--- src/rtl/mu0_run_ctrl_if.sv ---
// Host/debug command port of the MU0 run-control block.
// The host drives commands; the controller answers with ready, done, err and read data.
interface mu0_run_ctrl_if #(
    parameter int unsigned DATA_W = 16
);
    logic              cmd_valid;
    logic              cmd_ready;
    logic [2:0]        cmd_op;
    logic [15:0]       cmd_arg;
    logic [DATA_W-1:0] cmd_wdata;
    logic              cmd_done;
    logic              cmd_err;
    logic [DATA_W-1:0] host_rdata;

    modport master (
        output cmd_valid, cmd_op, cmd_arg, cmd_wdata,
        input  cmd_ready, cmd_done, cmd_err, host_rdata
    );

    modport slave (
        input  cmd_valid, cmd_op, cmd_arg, cmd_wdata,
        output cmd_ready, cmd_done, cmd_err, host_rdata
    );
endinterface

--- src/rtl/mu0_run_ctrl.sv ---
// MU0 run control: clock-enable gating for run/halt/step/breakpoint, STP detection,
// and arbitration of the single shared memory between the core and the host port.
module mu0_run_ctrl #(
    parameter int unsigned ADDR_W = 12,
    parameter int unsigned DATA_W = 16,
    parameter int unsigned CNT_W  = 16
) (
    input  logic              clk,
    input  logic              rst,
    mu0_run_ctrl_if.slave     host,
    output logic              cpu_en,
    input  logic              cpu_fetch,
    input  logic [ADDR_W-1:0] cpu_pc,
    input  logic [ADDR_W-1:0] cpu_address,
    input  logic              cpu_read,
    input  logic              cpu_write,
    input  logic [DATA_W-1:0] cpu_wdata,
    output logic [ADDR_W-1:0] mem_address,
    output logic              mem_read,
    output logic              mem_write,
    output logic [DATA_W-1:0] mem_wdata,
    input  logic [DATA_W-1:0] mem_rdata,
    output logic [1:0]        run_state,
    output logic [1:0]        halt_reason
);

    localparam logic [2:0] OpNop   = 3'd0;
    localparam logic [2:0] OpRun   = 3'd1;
    localparam logic [2:0] OpHalt  = 3'd2;
    localparam logic [2:0] OpStep  = 3'd3;
    localparam logic [2:0] OpSetbp = 3'd4;
    localparam logic [2:0] OpMemrd = 3'd5;
    localparam logic [2:0] OpMemwr = 3'd6;

    typedef enum logic [2:0] {StHalted, StRun, StStep, StStopped, StMemAcc} state_e;

    state_e            state_q, ret_q;
    logic              stop_req_q, skip_bp_q, exec_q;
    logic [CNT_W-1:0]  cnt_q;
    logic              bp_en_q;
    logic [ADDR_W-1:0] bp_addr_q;
    logic [ADDR_W-1:0] macc_addr_q;
    logic [DATA_W-1:0] macc_wdata_q, host_rdata_q;
    logic              macc_wr_q, done_q, err_q;
    logic [1:0]        halt_reason_q;

    logic accept, running, hit_step, hit_bp, halt_now;

    assign host.cmd_ready  = (state_q != StMemAcc);
    assign host.cmd_done   = done_q;
    assign host.cmd_err    = err_q;
    assign host.host_rdata = host_rdata_q;
    assign halt_reason     = halt_reason_q;

    assign accept   = host.cmd_valid && host.cmd_ready;
    assign running  = (state_q == StRun) || (state_q == StStep);
    assign hit_step = (state_q == StStep) && (cnt_q == '0);
    assign hit_bp   = bp_en_q && (cpu_pc == bp_addr_q) && !skip_bp_q;
    // Halts only at a fetch boundary so the instruction at cpu_pc is never started.
    assign halt_now = running && cpu_fetch && (stop_req_q || hit_step || hit_bp);
    assign cpu_en   = running && !halt_now;

    always_ff @(posedge clk or posedge rst) begin
        if (rst) begin
            state_q       <= StHalted;
            ret_q         <= StHalted;
            stop_req_q    <= 1'b0;
            skip_bp_q     <= 1'b0;
            exec_q        <= 1'b0;
            cnt_q         <= '0;
            bp_en_q       <= 1'b0;
            bp_addr_q     <= '0;
            macc_addr_q   <= '0;
            macc_wdata_q  <= '0;
            macc_wr_q     <= 1'b0;
            host_rdata_q  <= '0;
            done_q        <= 1'b0;
            err_q         <= 1'b0;
            halt_reason_q <= 2'd0;
        end else begin
            done_q <= 1'b0;
            err_q  <= 1'b0;
            if (accept && host.cmd_op == OpSetbp) begin
                bp_en_q   <= host.cmd_arg[12];
                bp_addr_q <= host.cmd_arg[ADDR_W-1:0];
            end
            unique case (state_q)
                StHalted: begin
                    if (accept) begin
                        case (host.cmd_op)
                            OpRun: begin
                                state_q   <= StRun;
                                skip_bp_q <= 1'b1;
                                exec_q    <= 1'b0;
                            end
                            OpStep: begin
                                state_q   <= StStep;
                                skip_bp_q <= 1'b1;
                                exec_q    <= 1'b0;
                                cnt_q     <= (host.cmd_arg == 16'd0) ? CNT_W'(1)
                                                                     : CNT_W'(host.cmd_arg);
                            end
                            OpMemrd, OpMemwr: begin
                                state_q      <= StMemAcc;
                                ret_q        <= StHalted;
                                macc_addr_q  <= host.cmd_arg[ADDR_W-1:0];
                                macc_wdata_q <= host.cmd_wdata;
                                macc_wr_q    <= (host.cmd_op == OpMemwr);
                            end
                            OpNop, OpHalt, OpSetbp: ;
                            default: err_q <= 1'b1;
                        endcase
                    end
                end
                StRun, StStep: begin
                    if (accept) begin
                        case (host.cmd_op)
                            OpHalt: stop_req_q <= 1'b1;
                            OpNop, OpRun, OpSetbp: ;
                            default: err_q <= 1'b1;
                        endcase
                    end
                    // Later assignments override the command decode above on exit.
                    if (halt_now) begin
                        state_q    <= StHalted;
                        stop_req_q <= 1'b0;
                        exec_q     <= 1'b0;
                        if (stop_req_q)    halt_reason_q <= 2'd1;
                        else if (hit_step) halt_reason_q <= 2'd2;
                        else               halt_reason_q <= 2'd3;
                    end else if (cpu_fetch) begin
                        skip_bp_q <= 1'b0;
                        exec_q    <= 1'b0;
                    end else begin
                        if (cnt_q != '0) cnt_q <= cnt_q - CNT_W'(1);
                        exec_q <= 1'b1;
                        if (exec_q) begin
                            state_q    <= StStopped;
                            stop_req_q <= 1'b0;
                            exec_q     <= 1'b0;
                        end
                    end
                end
                StStopped: begin
                    if (accept) begin
                        case (host.cmd_op)
                            OpMemrd, OpMemwr: begin
                                state_q      <= StMemAcc;
                                ret_q        <= StStopped;
                                macc_addr_q  <= host.cmd_arg[ADDR_W-1:0];
                                macc_wdata_q <= host.cmd_wdata;
                                macc_wr_q    <= (host.cmd_op == OpMemwr);
                            end
                            OpNop, OpHalt, OpSetbp: ;
                            default: err_q <= 1'b1;
                        endcase
                    end
                end
                StMemAcc: begin
                    state_q <= ret_q;
                    done_q  <= 1'b1;
                    if (!macc_wr_q) host_rdata_q <= mem_rdata;
                end
                default: state_q <= StHalted;
            endcase
        end
    end

    always_comb begin
        mem_address = '0;
        mem_read    = 1'b0;
        mem_write   = 1'b0;
        mem_wdata   = '0;
        if (cpu_en) begin
            mem_address = cpu_address;
            mem_read    = cpu_read;
            mem_write   = cpu_write;
            mem_wdata   = cpu_wdata;
        end else if (state_q == StMemAcc) begin
            mem_address = macc_addr_q;
            mem_read    = !macc_wr_q;
            mem_write   = macc_wr_q;
            mem_wdata   = macc_wdata_q;
        end
    end

    always_comb begin
        run_state = 2'd0;
        unique case (state_q)
            StRun, StStep: run_state = 2'd1;
            StStopped:     run_state = 2'd2;
            StMemAcc:      run_state = 2'd3;
            default:       run_state = 2'd0;
        endcase
    end

endmodule

--- src/flat_wrapper.sv ---
// flat-port wrapper written by rule: the top's interface ports become plain ports
module mu0_run_ctrl_flat 
#(
    parameter int unsigned ADDR_W = 12,
    parameter int unsigned DATA_W = 16,
    parameter int unsigned CNT_W  = 16
)
  (clk, rst, cpu_en, cpu_fetch, cpu_pc, cpu_address, cpu_read, cpu_write, cpu_wdata, mem_address, mem_read, mem_write, mem_wdata, mem_rdata, run_state, halt_reason, host_cmd_valid, host_cmd_op, host_cmd_arg, host_cmd_wdata, host_cmd_ready, host_cmd_done, host_cmd_err, host_host_rdata);
  mu0_run_ctrl_if #(.DATA_W(DATA_W)) host_i ();
  input  logic clk;
  input  logic rst;
  output logic cpu_en;
  input  logic cpu_fetch;
  input  logic [ADDR_W-1:0] cpu_pc;
  input  logic [ADDR_W-1:0] cpu_address;
  input  logic cpu_read;
  input  logic cpu_write;
  input  logic [DATA_W-1:0] cpu_wdata;
  output logic [ADDR_W-1:0] mem_address;
  output logic mem_read;
  output logic mem_write;
  output logic [DATA_W-1:0] mem_wdata;
  input  logic [DATA_W-1:0] mem_rdata;
  output logic [1:0] run_state;
  output logic [1:0] halt_reason;
  input wire logic [$bits(host_i.cmd_valid)-1:0] host_cmd_valid;
  input wire logic [$bits(host_i.cmd_op)-1:0] host_cmd_op;
  input wire logic [$bits(host_i.cmd_arg)-1:0] host_cmd_arg;
  input wire logic [$bits(host_i.cmd_wdata)-1:0] host_cmd_wdata;
  output wire logic [$bits(host_i.cmd_ready)-1:0] host_cmd_ready;
  output wire logic [$bits(host_i.cmd_done)-1:0] host_cmd_done;
  output wire logic [$bits(host_i.cmd_err)-1:0] host_cmd_err;
  output wire logic [$bits(host_i.host_rdata)-1:0] host_host_rdata;
  assign host_i.cmd_valid = host_cmd_valid;
  assign host_i.cmd_op = host_cmd_op;
  assign host_i.cmd_arg = host_cmd_arg;
  assign host_i.cmd_wdata = host_cmd_wdata;
  assign host_cmd_ready = host_i.cmd_ready;
  assign host_cmd_done = host_i.cmd_done;
  assign host_cmd_err = host_i.cmd_err;
  assign host_host_rdata = host_i.host_rdata;
  mu0_run_ctrl #(.ADDR_W(ADDR_W), .DATA_W(DATA_W), .CNT_W(CNT_W)) u_core (.clk(clk), .rst(rst), .host(host_i), .cpu_en(cpu_en), .cpu_fetch(cpu_fetch), .cpu_pc(cpu_pc), .cpu_address(cpu_address), .cpu_read(cpu_read), .cpu_write(cpu_write), .cpu_wdata(cpu_wdata), .mem_address(mem_address), .mem_read(mem_read), .mem_write(mem_write), .mem_wdata(mem_wdata), .mem_rdata(mem_rdata), .run_state(run_state), .halt_reason(halt_reason));
endmodule
--- config.mk ---
export PLATFORM = ihp-sg13g2
export DESIGN_NAME = mu0_run_ctrl_flat
export DESIGN_NICKNAME = d
export VERILOG_FILES = /design/src/rtl/mu0_run_ctrl_if.sv /design/src/rtl/mu0_run_ctrl.sv /design/src/flat_wrapper.sv
export SDC_FILE = /design/constraint.sdc
export NUM_CORES = 1
export LEC_CHECK = 0
export BUFFER_PORTS_ARGS = -buffer_cell sg13g2_buf_4
export CAP_MARGIN = 25
export CORE_UTILIZATION = 55
export DETAILED_ROUTE_END_ITERATION = 6
export GPL_TIMING_DRIVEN = 0
export PLACE_DENSITY = 0.85
export SKIP_LAST_GASP = 1
export SYNTH_ARGS = -nofsm -noshare
export SYNTH_HDL_FRONTEND = slang
export SYNTH_SLANG_ARGS = --single-unit
--- constraint.sdc ---
create_clock -name clk -period 3.7 [get_ports clk]
set_input_delay 0.37 -clock clk [delete_from_list [all_inputs] [get_ports clk]]
set_output_delay 0.37 -clock clk [all_outputs]
set_load 0.02 [all_outputs]
==> metrics.md, run 1 <==
| Metric | Value |
|---|---|
| Post-synth cell types | 36 |
| H-Tree Depth | 4 |
| Pins Over Slew Limit | 0 |
| Max Cap Violations | 0 |
| CTS tree | done |
| Unrepaired setup endpoints after global routing | false |
| Global-route wire length before repair | 28.9 mm |
| Number of core rows | 32 |
| Syn-to-layout area delta | 34.6% |
| Cts repair resizes | 0 |
| Max Clock Skew | 4.17 ps |
| Total core area | 14700 sq um |
| Most instantiated cells after synthesis | dfrbpq_1 (85), o21ai_1 (67), mux2_1 (57), nand2_1 (50), inv_1 (49) |
| DR vias | 4118 |
| Power per cell area | 388 nW/um^2 |
| Critical Path AT | 2110 ps |
| Slew at the pin closest to its max-slew limit | 257 ps |
| I/O pin cnt | 151 |
| Tapcell count | 0 |
| Cell area after layout | 11100 sq um |
| CP Class | flop to primary output |
| Drt pass-1 iters | 4 |
| Number of synthesis warnings | 1 |
| Final WL | 19.1 mm |
| Largest net degree at the start of global routing | 17 |
| Status | complete, but fails checks |
| Hold/Removal Path Class | input port to flop |
| Later-pin clock latency in the skew report | 330 ps |
| CTS buffer count | 17 |
| Final WS setup | 1220 ps |
| Register area share after synthesis | 0.504 |
| GRT Overall Usage | 0.104 |
| Mapped Cells | 469 |
| Fillers | 617 |
| Max VDD drop | 5.32 mV |
| DIE AREA | 24800 sq um |
| DPL Wire Length | 15.6 mm |
| Failing checks | max-fanout violations |
| Buffers added on ports | 148 |
| Reg2Reg Setup Slack | 1920 ps |
| Mean area per synthesized cell | 17.6 sq um |
| Min Tclk post-route | 2480 ps |
| Routed Antenna Nets | 0 |
| Most common cell in the netlist | dfrbpq_1 |
| Normalized max-slew margin | 0.898 |
| Area post-placement | 10700 sq um |
| Initial detailed-routing violation count | 265 |
| Reg-to-Reg End | u_core.state_q[0] |
| HP Start | host_cmd_valid |
| Fin nets | 768 |
| Clk slew on worst S/H paths | 30 ps |
| Setup WS pre-CTS | 1460 ps |
| Setup crit start | u_core.state_q[1] |
| Share of cells above drive strength 1 | 0.294 |
| Die height | 158 microns |
| Yosys top cell area share | 0.504 |
| Max-fanout violation count | 1 |
| Cell taking the most area after synthesis | dfrbpq_1 |
| Top cells by area, synth | dfrbpq_1 (50%), mux2_1 (13%), o21ai_1 (7.4%) |
| Hold-fix buffers, CTS | 0 |
| Vias per cell | 6.06 |
| Syn nets | 566 |
| Max clock buf depth | 2 |
| Dominant synthesized flop cell | dfrbpq_1 |
| Die X | 158 microns |
| FF-to-FF path depth | 11 |
| Max Fclk | 403 MHz |
| Final hold violation count | 0 |
| RePlAce Congestion | 0.474 |
| Crit path capture | mem_wdata[6] |
| DRC viols | 0 |
| WL/cell | 28.0 microns |
| Final setup viols | 0 |
| Starting density of the core | 0.560 |
| Post-CTS setup repair buffer count | 0 |
| Number of global-route vias before repair | 4215 |
| Hold path cells | 3 |
| CP Data Required Time | 3330 ps |
| Mapped Area | 8260 sq um |
| Lkg Pwr | 330 nW |
| Worst Setup Start Kind | flop |
| Total gr overflow | 0 |
| Clk sinks | 85 |
| Reg2reg start | u_core.state_q[1] |
| CP Max Fanout | 8 |
| Final Cycle Share | 0.670 |
| Crit. End Element | primary output |
| Setup TNS | 0 ps |
| CTS root buffer | buf_4 |
| Initial antenna violation count | 0 |
| Flop and latch count out of synthesis | 85 |
| # diodes | 0 |
where the power goes:
group          internal, mW  switching [mW]  total [mW]
Combinational         0.895           0.884        1.78
Clock                 0.335           0.243       0.578
Sequential             1.79           0.163        1.95
worst max-delay path, stage by stage (launching register included):
cell	delay [ps]
dfrbpq_1	180
buf_4	90
buf_1	160
inv_2	100
nor4_1	180
and4_2	250
or3_2	120
a21o_2	120
buf_8	100
buf_16	80
buf_1	180
o21ai_1	110
buf_4	100
sequential cells by signal, indices dropped and copies added, names as in the netlist, 2 cells and up:
signal / flops
u_core.bp_addr_q: 12
u_core.cnt_q: 16
u_core.halt_reason: 2
u_core.host.host_rdata: 16
u_core.macc_addr_q: 12
u_core.macc_wdata_q: 16
u_core.state_q: 3
layer usage:
layer   wire (microns)  global-route usage  vias up  part of all wire
Metal1               -                   -     2074                 -
Metal2           10400               0.278     1907              0.55
Metal3            7740               0.150      134              0.41
Metal4             872             0.00314        3             0.046
Metal5              18                   0        -           0.00094
metrics by stage:
stage | power, mW | std cells | util | hold WS [ps]
floorplan | 3.00 | 469 | - | 259
global placement | 3.61 | 617 | 0.706 | 279
detailed placement | 3.73 | 652 | 0.723 | 288
CTS | 4.32 | 680 | 0.753 | 197
global route | 4.53 | 680 | 0.753 | 190
finish | 4.31 | 680 | 0.753 | 212
cells by family (layout without fill, tap and decap cells):
logic type,count (synthesis),after routing,share of synthesized area
simple gates,126,126,0.135
xor+xnor,14,14,0.0246
flops,85,85,0.504
mux,57,57,0.125
compound gates,107,107,0.125
buf+inv,80,291,0.0859
worst min path at each step:
stage,to,slack (ps)
6_report,u_core.host.cmd_err,210
5_1_grt,u_core.host.cmd_err,190
3_3_place_gp,u_core.halt_reason[1],280
4_1_cts,u_core.host.cmd_err,200
2_1_floorplan,u_core.skip_bp_q,260
3_5_place_dp,u_core.halt_reason[0],290
layout make-up:
class	instances	area, sq um	area share
Clock buffer	17	392	0.0353
Inverter	51	281	0.0253
Sequential cell	85	4160	0.375
Clock inverter	11	59.9	0.00539
Timing Repair Buffer	183	2400	0.216
Buffer	29	428	0.0385
Multi-Input combinational cell	304	3380	0.305
layout by cell type, fill, tap and decap left out, drive strengths merged:
cell type,synthesis,final
and2,8,8
or3,1,1
a21oi,19,19
nor3,11,11
and4,2,2
mux2,57,57
nor2,22,22
nor2b,3,3
and3,2,2
dfrbpq,85,85
xnor2,13,13
a21o,7,7
nor4,8,8
nand2,50,50
inv,51,62
nand3,8,8
or2,1,1
a22oi,14,14
nand3b,3,3
xor2,1,1
nand4,5,5
o21ai,67,67
buf,29,229
nand2b,2,2
(Power assumes the default switching activity.)
==> inputs of run 2 (changes only) <==
--- a/config.mk
+++ b/config.mk
@@ -7,10 +7,10 @@
 export LEC_CHECK = 0
 export BUFFER_PORTS_ARGS = -buffer_cell sg13g2_buf_4
 export CAP_MARGIN = 25
-export CORE_UTILIZATION = 55
+export CORE_UTILIZATION = 48
 export DETAILED_ROUTE_END_ITERATION = 6
 export GPL_TIMING_DRIVEN = 0
-export PLACE_DENSITY = 0.85
+export PLACE_DENSITY = 0.79
 export SKIP_LAST_GASP = 1
 export SYNTH_ARGS = -nofsm -noshare
 export SYNTH_HDL_FRONTEND = slang
==> constraint.sdc (replaced) <==
create_clock -name clk -period 2.05 [get_ports clk]
set_input_delay 0.205 -clock clk [delete_from_list [all_inputs] [get_ports clk]]
set_output_delay 0.205 -clock clk [all_outputs]
set_load 0.02 [all_outputs]
==> metrics.md, run 2 (synthesis results as in run 1) <==
| Metric | Value |
|---|---|
| Drt pass-1 iters | 5 |
| Max VDD drop | 10.3 mV |
| Largest net degree at the start of global routing | 17 |
| GRT Overall Usage | 0.0980 |
| # diodes | 0 |
| CP Class | flop to primary output |
| Max-fanout violation count | 1 |
| Unrepaired setup endpoints after global routing | true |
| WHS | 31.6 ps |
| CTS buffer count | 17 |
| Footprint of the multi-input gates | 3400 sq um |
| Status | complete, but fails checks |
| Routed Antenna Nets | 0 |
| Fillers | 789 |
| Max Cap Violations | 0 |
| Max Fclk | 507 MHz |
| DRC viols | 0 |
| Clk slew on worst S/H paths | 40 ps |
| Normalized max-slew margin | 0.897 |
| Metal2 WL | 11.2 mm |
| Fin nets | 783 |
| Lkg Pwr | 436 nW |
| Tapcell count | 0 |
| CTS tree | done |
| DR vias | 4161 |
| Buffers added on ports | 148 |
| Initial detailed-routing violation count | 296 |
| Clk sinks | 85 |
| Setup TNS | 0 ps |
| Die X | 166 microns |
| CTS root buffer | buf_4 |
| HP Start | host_cmd_valid |
| Setup crit start | u_core.state_q[1] |
| Final hold violation count | 0 |
| Worst Setup Start Kind | flop |
| Later-pin clock latency in the skew report | 330 ps |
| CP Data Required Time | 1850 ps |
| Hold-fix buffers, CTS | 0 |
| Post-Place Cells | 655 |
| WL Metal3 | 7.90 mm |
| Power per cell area | 716 nW/um^2 |
| DPL Wire Length | 15.9 mm |
| Hold/Removal Path Class | input port to flop |
| Commonest non-fill, non-tap cells in the layout | buf_4 (156), dfrbpq_1 (81), o21ai_1 (67), inv_1 (60), mux2_1 (57) |
| Max Clock Skew | 3.15 ps |
| Finished Core Util | 0.679 |
| Number of global-route vias before repair | 4201 |
| Global-route wire length before repair | 30.4 mm |
| Fin cells | 695 |
| Failing checks | max-fanout violations |
| Slew at the pin closest to its max-slew limit | 259 ps |
| I/O pin cnt | 151 |
| Reg2reg start | u_core.state_q[1] |
| CP Max Fanout | 8 |
| Final Cycle Share | 0.963 |
| RePlAce Congestion | 0.530 |
| Final WL | 20.0 mm |
| WL/cell | 28.8 microns |
| Crit. End Element | primary output |
| Total gr overflow | 0 |
| Starting density of the core | 0.492 |
| Initial antenna violation count | 0 |
| Syn-to-layout area delta | 37.9% |
| Routed length on Metal4 | 884 microns |
| Total core area | 16800 sq um |
| Min Tclk post-route | 1970 ps |
| Pins Over Slew Limit | 0 |
| DIE AREA | 27600 sq um |
| Commonest non-fill, non-tap cell in the layout | buf_4 |
| Number of core rows | 34 |
| H-Tree Depth | 4 |
| Final setup viols | 0 |
| Die height | 166 microns |
| Register area | 4170 sq um |
| Share of cells above drive strength 1 | 0.309 |
| Reg2Reg Setup Slack | 440 ps |
| Vias per cell | 5.99 |
| Max clock buf depth | 2 |
| Critical Path AT | 1770 ps |
[run 2: changes by cell type in the layout (fill, tap and decap cells not counted), sizes merged]
cell / previous run / this run
buf: 229 / 244
[run 2: timing repair]
item,in CTS,in global routing
setup buffers,4,8
pin swaps,5,12
endpoints found under the setup margin,30,26
gates resized for setup,10,15
hold endpoints to repair,0,0
[run 2: stage by stage]
stage / total power, mW / area (sq um) / setup slack, ps
detailed placement: 6.74 / 10700 / 116
finish: 8.15 / 11400 / 76.2
CTS: 7.86 / 11200 / 2.19
floorplan: 5.42 / 8260 / 166
global placement: 6.54 / 10400 / -424
global route: 8.56 / 11400 / -56.6
[run 2: cell type report]
type	count	share of cell area
Sequential cell	85	0.366
Multi-Input combinational cell	304	0.298
Timing Repair Buffer	198	0.231
Buffer	29	0.0395
Clock buffer	17	0.0344
Inverter	51	0.0247
Clock inverter	11	0.00526
[run 2: path summary, 6_finish.rpt]
check,cells after the start,to
setup / recovery,12,mem_wdata[14]
hold / removal,3,u_core.host.cmd_err
setup reg to reg,11,u_core.cnt_q[12]
hold reg to reg,2,u_core.cnt_q[10]
max in group asynchronous,6,u_core.macc_wdata_q[13]
min in group asynchronous,4,u_core.stop_req_q
[run 2: power by group]
group          internal (mW)  switching, mW
sequential              3.24          0.282
clock                  0.605          0.451
combinational           1.90           1.68
total                   5.74           2.41
[run 2: routing by layer]
layer   up-vias  track usage  part of all wire
Metal1     2111            -                 -
Metal3      146        0.137              0.40
Metal4        0      0.00329             0.044
Metal5        -            0                 0
Metal2     1904        0.268              0.56
[run 2: critical path, stage by stage, from the launching register on]
cell and delay (ps):
dfrbpq_1 180, buf_4 80, buf_2 120, inv_2 90, nor4_2 140, and4_2 200, or3_2 100, a21o_2 130
buf_16 90, buf_16 70, buf_16 60, o21ai_1 70, buf_4 100
==> inputs of run 3 (changes only) <==
--- a/config.mk
+++ b/config.mk
@@ -10,6 +10,7 @@
 export CORE_UTILIZATION = 48
 export DETAILED_ROUTE_END_ITERATION = 6
 export GPL_TIMING_DRIVEN = 0
+export MAX_ROUTING_LAYER = Metal4
 export PLACE_DENSITY = 0.79
 export SKIP_LAST_GASP = 1
 export SYNTH_ARGS = -nofsm -noshare
==> constraint.sdc (replaced) <==
create_clock -name clk -period 1.8 [get_ports clk]
set_input_delay 0.18 -clock clk [delete_from_list [all_inputs] [get_ports clk]]
set_output_delay 0.18 -clock clk [all_outputs]
set_load 0.02 [all_outputs]
==> metrics.md, run 3 (synthesis results as in run 1) <==
| Metric | Value |
|---|---|
| Setup crit start | u_core.bp_addr_q[10] |
| Power per cell area | 828 nW/um^2 |
| Pins Over Slew Limit | 0 |
| CP max stage delay | 240 ps |
| Clk slew on worst S/H paths | 40 ps |
| CP Max Fanout | 8 |
| Number of global-route vias before repair | 4354 |
| Fin nets | 795 |
| Total core area | 16800 sq um |
| GRT Overall Usage | 0.138 |
| CP cell instances | xnor2_1, nand4_1, nor4_2, buf_1, or3_2, a21o_2, buf_16, buf_16, buf_16, o21ai_1, buf_4 |
| Worst path bufs/invs | 5 |
| Die height | 166 microns |
| Min Tclk post-route | 1960 ps |
| CTS root buffer | buf_4 |
| Number of core rows | 34 |
| Reg-to-Reg End | u_core.cnt_q[5] |
| Routed Antenna Nets | 0 |
| Final WL | 20.2 mm |
| DRC viols | 0 |
| Global-route wire length before repair | 31.2 mm |
| Max Clock Skew | 7.18 ps |
| Unrepaired setup endpoints after global routing | true |
| DPL Wire Length | 15.7 mm |
| H-Tree Depth | 4 |
| Max-fanout violation count | 1 |
| FF-to-FF path depth | 12 |
| Die X | 166 microns |
| Final Cycle Share | 1.09 |
| Final setup viols | 31 |
| Reg2reg start | u_core.state_q[0] |
| Slowest CP cell | nor4_2 |
| Final hold violation count | 0 |
| Total power draw | 9.64 mW |
| Slew at the pin closest to its max-slew limit | 267 ps |
| Share of cells above drive strength 1 | 0.315 |
| Largest net degree at the start of global routing | 17 |
| Max VDD drop | 24.2 mV |
| CTS tree | done |
| Critical Path AT | 1780 ps |
| I/O pin cnt | 151 |
| Total gr overflow | 0 |
| Fin cells | 707 |
| CP Class | flop to primary output |
| Crit path capture | mem_address[6] |
| DR vias | 4185 |
| Hold/Removal Path Class | input port to flop |
| Clk sinks | 85 |
| Post-Place Cells | 654 |
| CP Depth | 11 |
| Lkg Pwr | 432 nW |
| Worst Setup Start Kind | flop |
| Starting density of the core | 0.492 |
| Max Fclk | 511 MHz |
| Buffers added on ports | 148 |
| Failing checks | max-fanout violations, negative setup slack |
| CP top delay family | simple AND/OR/NAND/NOR gates |
| Commonest non-fill, non-tap cell in the layout | buf_4 |
| Tapcell count | 0 |
| Later-pin clock latency in the skew report | 340 ps |
| Commonest non-fill, non-tap cells in the layout | buf_4 (157), dfrbpq_1 (79), o21ai_1 (67), inv_1 (58), mux2_1 (57) |
| DIE AREA | 27600 sq um |
| Drt pass-1 iters | 5 |
| Reg2Reg Setup Slack | 170 ps |
| Status | complete, but fails checks |
| Vias per cell | 5.92 |
| Syn-to-layout area delta | 41.1% |
| CTS buffer count | 17 |
| Max Cap Violations | 0 |
| Initial detailed-routing violation count | 308 |
| Most used cell, CP | buf_16 |
| RePlAce Congestion | 0.652 |
| Normalized max-slew margin | 0.893 |
| Final WS setup | -156 ps |
| CP Data Required Time | 1620 ps |
| # diodes | 0 |
| HP Start | host_cmd_arg[15] |
| Max clock buf depth | 2 |
| Crit. End Element | primary output |
| Initial antenna violation count | 0 |
| WL/cell | 28.6 microns |
run 3: cell types whose count changed in the layout (fill, tap and decap cells not counted), sizes merged:
cell / delta
buf: +11
dlygate4sd3: +1
run 3: report_power, final:
group	switching, mW	total [mW]	internal, mW
registers	0.323	4.01	3.69
clock network	0.502	1.19	0.689
logic	1.99	4.44	2.46
run 3: worst min path at each step:
stage                                 end  slack (ps)  depth (start not counted)
2_1_floorplan            u_core.skip_bp_q         260                          2
3_3_place_gp        u_core.halt_reason[1]         280                          2
3_5_place_dp        u_core.halt_reason[0]         280                          2
4_1_cts        u_core.host.host_rdata[15]          20                          2
5_1_grt        u_core.host.host_rdata[11]           2                          2
6_report                 u_core.cnt_q[15]          30                          3
run 3: repair_timing:
item / in CTS / in global routing
pin swaps: 20 / 14
setup endpoints to repair: 32 / 36
endpoints found under the hold margin: 1 / 0
hold buffers: 1 / 0
gates resized for setup: 33 / 10
setup buffers: 25 / 7
run 3: cell type report:
type | instances | area [sq um]
inverter | 51 | 299
multi-input combinational | 304 | 3400
sequential | 85 | 4170
clock buffer | 17 | 392
fill | 748 | 5130
clock inverter | 11 | 59.9
timing repair buffer | 210 | 2870
buffer | 29 | 455
run 3: through the flow:
stage	cell area [sq um]	setup TNS, ps	worst slack, ps	util	hold slack (ps)
3_5_place_dp	10700	-2290	-136	0.636	283
5_1_grt	11700	-8770	-314	0.694	1.67
6_report	11700	-4130	-156	0.694	29.7
3_3_place_gp	10400	0	169	0.620	282
2_1_floorplan	8260	0	442	-	259
4_1_cts	11500	-2260	-98.0	0.686	17.7
run 3: worst register-to-register path: cells and delay by family, from the launching register on:
family          cells  stage delay (ps)
simple gates        2              170
flops               1              170
xor+xnor            1              110
compound gates      3              380
buf+inv             6              660
run 3: metal layers:
metal | wire [microns] | GRT usage | vias to the layer above
Metal2 | 11300 | 0.270 | 1905
Metal5 | 0 | - | -
Metal4 | 821 | 0.000493 | 0
Metal3 | 8130 | 0.143 | 148
Metal1 | - | - | 2132
